## config.mk

```make
export PLATFORM = ihp-sg13g2
export DESIGN_NAME = fifo_rd_arbiter
export DESIGN_NICKNAME = d
export VERILOG_FILES = /design/src/rtl/fifo_rd_arbiter.sv
export SDC_FILE = /design/constraint.sdc
export NUM_CORES = 1
export LEC_CHECK = 0
export ABC_AREA = 1
export ABC_CLOCK_PERIOD_IN_PS = 1370
export BUFFER_PORTS_ARGS = -buffer_cell sg13g2_buf_2
export CORE_UTILIZATION = 45
export CTS_BUF_LIST = sg13g2_buf_4 sg13g2_buf_8
export DETAILED_ROUTE_END_ITERATION = 12
export PLACE_DENSITY = 0.75
export SKIP_LAST_GASP = 1
export SYNTH_ARGS = -nofsm -noshare
export SYNTH_HDL_FRONTEND = slang
export SYNTH_SLANG_ARGS = --single-unit
```

## constraint.sdc

```tcl
create_clock -name r_clk -period 1.37 [get_ports r_clk]
set_input_delay 0.411 -clock r_clk [delete_from_list [all_inputs] [get_ports r_clk]]
set_output_delay 0.411 -clock r_clk [all_outputs]
set_load 0.01 [all_outputs]
```

## src/rtl/fifo_rd_arbiter.sv

```systemverilog
`timescale 1ns/1ps
// fifo_rd_arbiter: round-robin arbiter sharing one FIFO read port among NREQ
// burst consumers, tagging each returned word with requester id and a
// last-word marker.
//   r_clk, r_resetn        read-domain clock, async active-low reset
//   req, req_len           per-requester burst request and packed length-1
//   fifo_empty, fifo_rdata registered empty flag and read data from the FIFO
//   r_enbl                 FIFO read enable (combinational, READ state only)
//   gnt, busy              one-hot grant and busy, held for the whole burst
//   out_valid/data/id/last tagged read-data stream
module fifo_rd_arbiter #(
    parameter int unsigned NREQ   = 4,
    parameter int unsigned DWIDTH = 8,
    parameter int unsigned BLEN_W = 4,
    localparam int unsigned IDW   = (NREQ > 1) ? $clog2(NREQ) : 1
) (
    input  logic                     r_clk,
    input  logic                     r_resetn,
    input  logic [NREQ-1:0]          req,
    input  logic [NREQ*BLEN_W-1:0]   req_len,
    input  logic                     fifo_empty,
    input  logic [DWIDTH-1:0]        fifo_rdata,
    output logic                     r_enbl,
    output logic [NREQ-1:0]          gnt,
    output logic                     busy,
    output logic                     out_valid,
    output logic [DWIDTH-1:0]        out_data,
    output logic [IDW-1:0]           out_id,
    output logic                     out_last
);

    typedef enum logic [1:0] {IDLE, READ, FLUSH} state_t;

    state_t              state;
    logic [IDW-1:0]      rr_ptr;
    logic [BLEN_W-1:0]   len_q;
    logic [BLEN_W-1:0]   issue_cnt;

    logic                any_req;
    logic [IDW-1:0]      pick;
    logic [IDW:0]        scan_sum;
    logic [IDW-1:0]      scan_idx;
    logic [NREQ-1:0]     pick_gnt;
    logic [BLEN_W-1:0]   pick_len;
    logic [IDW-1:0]      rr_next;

    // First set req bit scanning upward from rr_ptr with wrap (any NREQ).
    always_comb begin
        any_req  = 1'b0;
        pick     = '0;
        scan_sum = '0;
        scan_idx = '0;
        for (int unsigned i = 0; i < NREQ; i++) begin
            scan_sum = {1'b0, rr_ptr} + (IDW+1)'(i);
            if (scan_sum >= (IDW+1)'(NREQ)) begin
                scan_sum = scan_sum - (IDW+1)'(NREQ);
            end
            scan_idx = scan_sum[IDW-1:0];
            if (!any_req && req[scan_idx]) begin
                any_req = 1'b1;
                pick    = scan_idx;
            end
        end
    end

    // Decode the winner into a one-hot grant and select its length field.
    always_comb begin
        pick_gnt = '0;
        pick_len = '0;
        for (int unsigned j = 0; j < NREQ; j++) begin
            if (pick == IDW'(j)) begin
                pick_gnt[j] = 1'b1;
                pick_len    = req_len[j*BLEN_W +: BLEN_W];
            end
        end
    end

    assign rr_next  = (pick == IDW'(NREQ - 1)) ? '0 : pick + IDW'(1);

    // Read only while in READ and the registered empty flag is clear.
    assign r_enbl   = (state == READ) && !fifo_empty;

    // Data returns one cycle after r_enbl, aligned with registered out_valid.
    assign out_data = fifo_rdata;

    // Control FSM and registered outputs.
    always_ff @(posedge r_clk or negedge r_resetn) begin
        if (!r_resetn) begin
            state     <= IDLE;
            gnt       <= '0;
            busy      <= 1'b0;
            out_valid <= 1'b0;
            out_last  <= 1'b0;
            out_id    <= '0;
            rr_ptr    <= '0;
            len_q     <= '0;
            issue_cnt <= '0;
        end else begin
            out_valid <= r_enbl;
            out_last  <= r_enbl && (issue_cnt == len_q);
            case (state)
                IDLE: begin
                    if (any_req) begin
                        gnt       <= pick_gnt;
                        busy      <= 1'b1;
                        len_q     <= pick_len;
                        out_id    <= pick;
                        issue_cnt <= '0;
                        rr_ptr    <= rr_next;
                        state     <= READ;
                    end
                end
                READ: begin
                    if (r_enbl) begin
                        // Compare before increment so len = 2^BLEN_W-1 never wraps early.
                        issue_cnt <= issue_cnt + BLEN_W'(1);
                        if (issue_cnt == len_q) begin
                            state <= FLUSH;
                        end
                    end
                end
                FLUSH: begin
                    gnt   <= '0;
                    busy  <= 1'b0;
                    state <= IDLE;
                end
                default: state <= IDLE;
            endcase
        end
    end

endmodule

```

==> run summary <==
Outcome: complete, no violations
Sink Count: 21
Fin. max-slew vios: 0
Hold path depth: 2
All-Layer GR Usage: 5.673%
Syn Area/Cell: 13.33 sq um
Compound-cell area share of the yosys netlist: 5.432%
Max-fanout violation count: 0
Clk pin slew, worst setup/hold paths: 0.04 ns
Mapped Area: 2439 sq um
Post-synthesis sequential area ratio: 42.19%
First-pass GRT wire length: 7783 um
Die H: 108.6 um
FMAX: 745.4 MHz
Cell area power density: 1118 nW/um^2
Crit Reg-Reg Startpoint: rr_ptr[0]$_DFFE_PN0P_
Final period util: 97.92%
Largest net degree at the start of global routing: 9
Startpoint types: register
Max-slew headroom: 90.15%
Worst-skew pair later-pin latency: 0.19 ns
Layout Skew: 0.005548 ns
CP most frequent cell: nand2_2
I/O Buffers: 32
GPL Wtd Cong: 0.4760
Commonest cells after routing, fill and taps aside: buf_2, nand2_1, buf_1
CTS max path bufs: 2
Die Width: 108.6 um
Min Tclk post-route: 1.341 ns
Seq cells post-synth: 21
Detailed Routing Iterations Pass 1: 4
Worst reg2reg setup slack: 0.03 ns
Critical path endpoint category: register
Hold Crit Start: out_id[1]$_DFFE_PN0P_
Hold Crit Class: register to register
Avg Vias per Cell: 5.113
Total gr overflow: 0
Slew @ Worst Pin: 0.2469 ns
Core Area: 5240 sq um
# rows: 19
Post-synthesis xor/xnor area fraction: 4.167%
Max Cap Viol: 0
Num ports: 49
Worst-path cell chain: buf_8 > nand2_2 > nand2_2 > inv_1 > nand2_2 > nor2_2 > nand2_2 > nand3_1 > nand2_2 > buf_2 > nor2_2 > nand2_2 > nand2_1 > nor3_2 > nor2b_1
Routed Antenna Nets: 0
N_diodes: 0
Hold Fails Final Rpt: 0
Arrival time of the worst setup path: 1.40 ns
Area after DPL: 2845 sq um
Worst Hold End: out_id[1]$_DFFE_PN0P_
Unrepaired setup endpoints after global routing: true
Slowest stage delay, CP: 0.24 ns
Post-synth top flop: dfrbpq_1
Beginning of the critical path: rr_ptr[0]$_DFFE_PN0P_
Sequential share of power: 38.3%
Clock power frac: 7.9%
Overall Power: 3.450 mW
Wirelength, routed: 4743 um
Pint: 2.234 mW
Post-cts hold buffer count: 0
Post-synthesis mux area share: 0%
CTS buffer count: 5
Most common cell after layout, fill and taps aside: buf_2
Hpwl dp: 3813 um
Crit-path slowest cell: dfrbpq_2
Vias in the first global route: 1353
Antenna violations before repair: 0
CTS H-tree lvls: 2
Worst EP required: 1.43 ns
# Taps: 0
CTS tree: built
Util after Layout: 58.90%
Largest family of logic cells by synthesized area: simple AND/OR/NAND/NOR gates
Critical path fanouts, max: 6
Fin nets: 277
Leakage: 150.4 nW
Reg-to-Reg End: len_q[3]$_DFFE_PN0P_
Initial Utilization: 46.54%
Kind of critical path: register to register
Switching pwr: 1.215 mW
Comb power frac: 53.8%
Synth unique cells: 23
VDD IR max: 14.65 mV
DR vias: 1263
Die ar.: 11800 sq um
Synthesized Nets: 214
Synth-to-Final Area Change: 26.56%
WL/cell: 19.20 um
Design Area, Final: 3086 sq um
Share of cells above drive strength 1: 32.79%
Final Setup Violations: 0
Worst reg2reg path depth: 15
Ys Warns: 1
Mapped Cells: 183
Switching power share of the total: 35.22%
Simple-gate share of the synthesized area: 36.90%
Initial detailed-routing violation count: 70
Remaining routing DRC violations: 0
Clk root buf: buf_4
## synth_stat cells, types with 3 or more instances
| master | number | area, sq um |
|---|---|---|
| a21oi_1 | 3 | 27.22 |
| buf_1 | 9 | 65.32 |
| dfrbpq_1 | 21 | 1029 |
| inv_1 | 20 | 108.9 |
| nand2_1 | 43 | 312.1 |
| nand2_2 | 6 | 65.32 |
| nand2b_1 | 5 | 45.36 |
| nand3_1 | 16 | 145.2 |
| nor2_1 | 12 | 87.09 |
| nor2_2 | 5 | 54.43 |
| nor2b_1 | 5 | 45.36 |
| nor3_1 | 12 | 108.9 |
| o21ai_1 | 10 | 90.72 |
| xnor2_1 | 5 | 72.58 |
## per-layer routing
| layer | up-vias | track usage [%] | wire (um) |
|---|---|---|---|
| Metal3 | 23 | 8.681 | 1915 |
| Metal2 | 529 | 14.83 | 2734 |
| Metal1 | 711 | - | - |
| Metal5 | - | 0 | 0 |
| Metal4 | 0 | 0 | 93 |
## logic make-up (layout without fill, tap and decap cells)
logic type / count (synthesis) / after routing
flip-flops: 21 / 21
XOR/XNOR: 7 / 7
AO/OA/AOI/OAI: 14 / 14
AND/OR/NAND/NOR: 107 / 107
buffers and inverters: 34 / 98
## power groups by stage
stage               logic, mW  clock network, mW  registers (mW)
detailed placement       1.63                  0            1.32
global placement         1.61                  0            1.32
floorplan                1.11                  0            1.32
CTS                      1.64              0.280            1.31
global route             2.07              0.305            1.34
finish                   1.86              0.272            1.32
## registers in the layout, summed over array words and instances (netlist names)
name and flops:
len_q 4, issue_cnt 4, gnt 4, rr_ptr 2
out_valid 1, busy 1, out_id 2, out_last 1
state 2
## what timing repair did
item | CTS | global route
hold endpoints to repair | 0 | 0
gates resized for setup | 1 | 24
pin swaps | 0 | 10
setup endpoints to repair | 2 | 9
setup buffers | 0 | 5
## cell type report
class | instances | area, sq um
Timing Repair Buffer | 68 | 629.6
Clock inverter | 3 | 16.33
Fill cell | 301 | 2154
Clock buffer | 5 | 72.58
Inverter | 22 | 130.6
Sequential cell | 21 | 1031
Multi-Input combinational cell | 128 | 1207
## how the worst max path moves through the flow
stage | cells after the start | to
6_report | 15 | len_q[3]$_DFFE_PN0P_
5_1_grt | 12 | len_q[3]$_DFFE_PN0P_
4_1_cts | 13 | len_q[3]$_DFFE_PN0P_
3_5_place_dp | 14 | len_q[1]$_DFFE_PN0P_
3_3_place_gp | 13 | len_q[3]$_DFFE_PN0P_
2_1_floorplan | 13 | len_q[1]$_DFFE_PN0P_
## critical path: cells and delay by family (launching register included)
family / cells / cell delay [ns]
buf+inv: 3 / 0.24
flops: 1 / 0.24
simple gates: 12 / 0.74
## per-stage QoR
stage	setup TNS [ns]	hold slack, ns	setup slack (ns)	std cells
floorplan	0	0.2933	0.05390	183
global placement	-0.6124	0.2819	-0.1102	234
detailed placement	-0.7766	0.2805	-0.1459	234
CTS	0	0.2932	0.03455	242
global route	-0.3363	0.3176	-0.07239	247
finish	0	0.2903	0.02852	247
(Power assumes the default switching activity.)
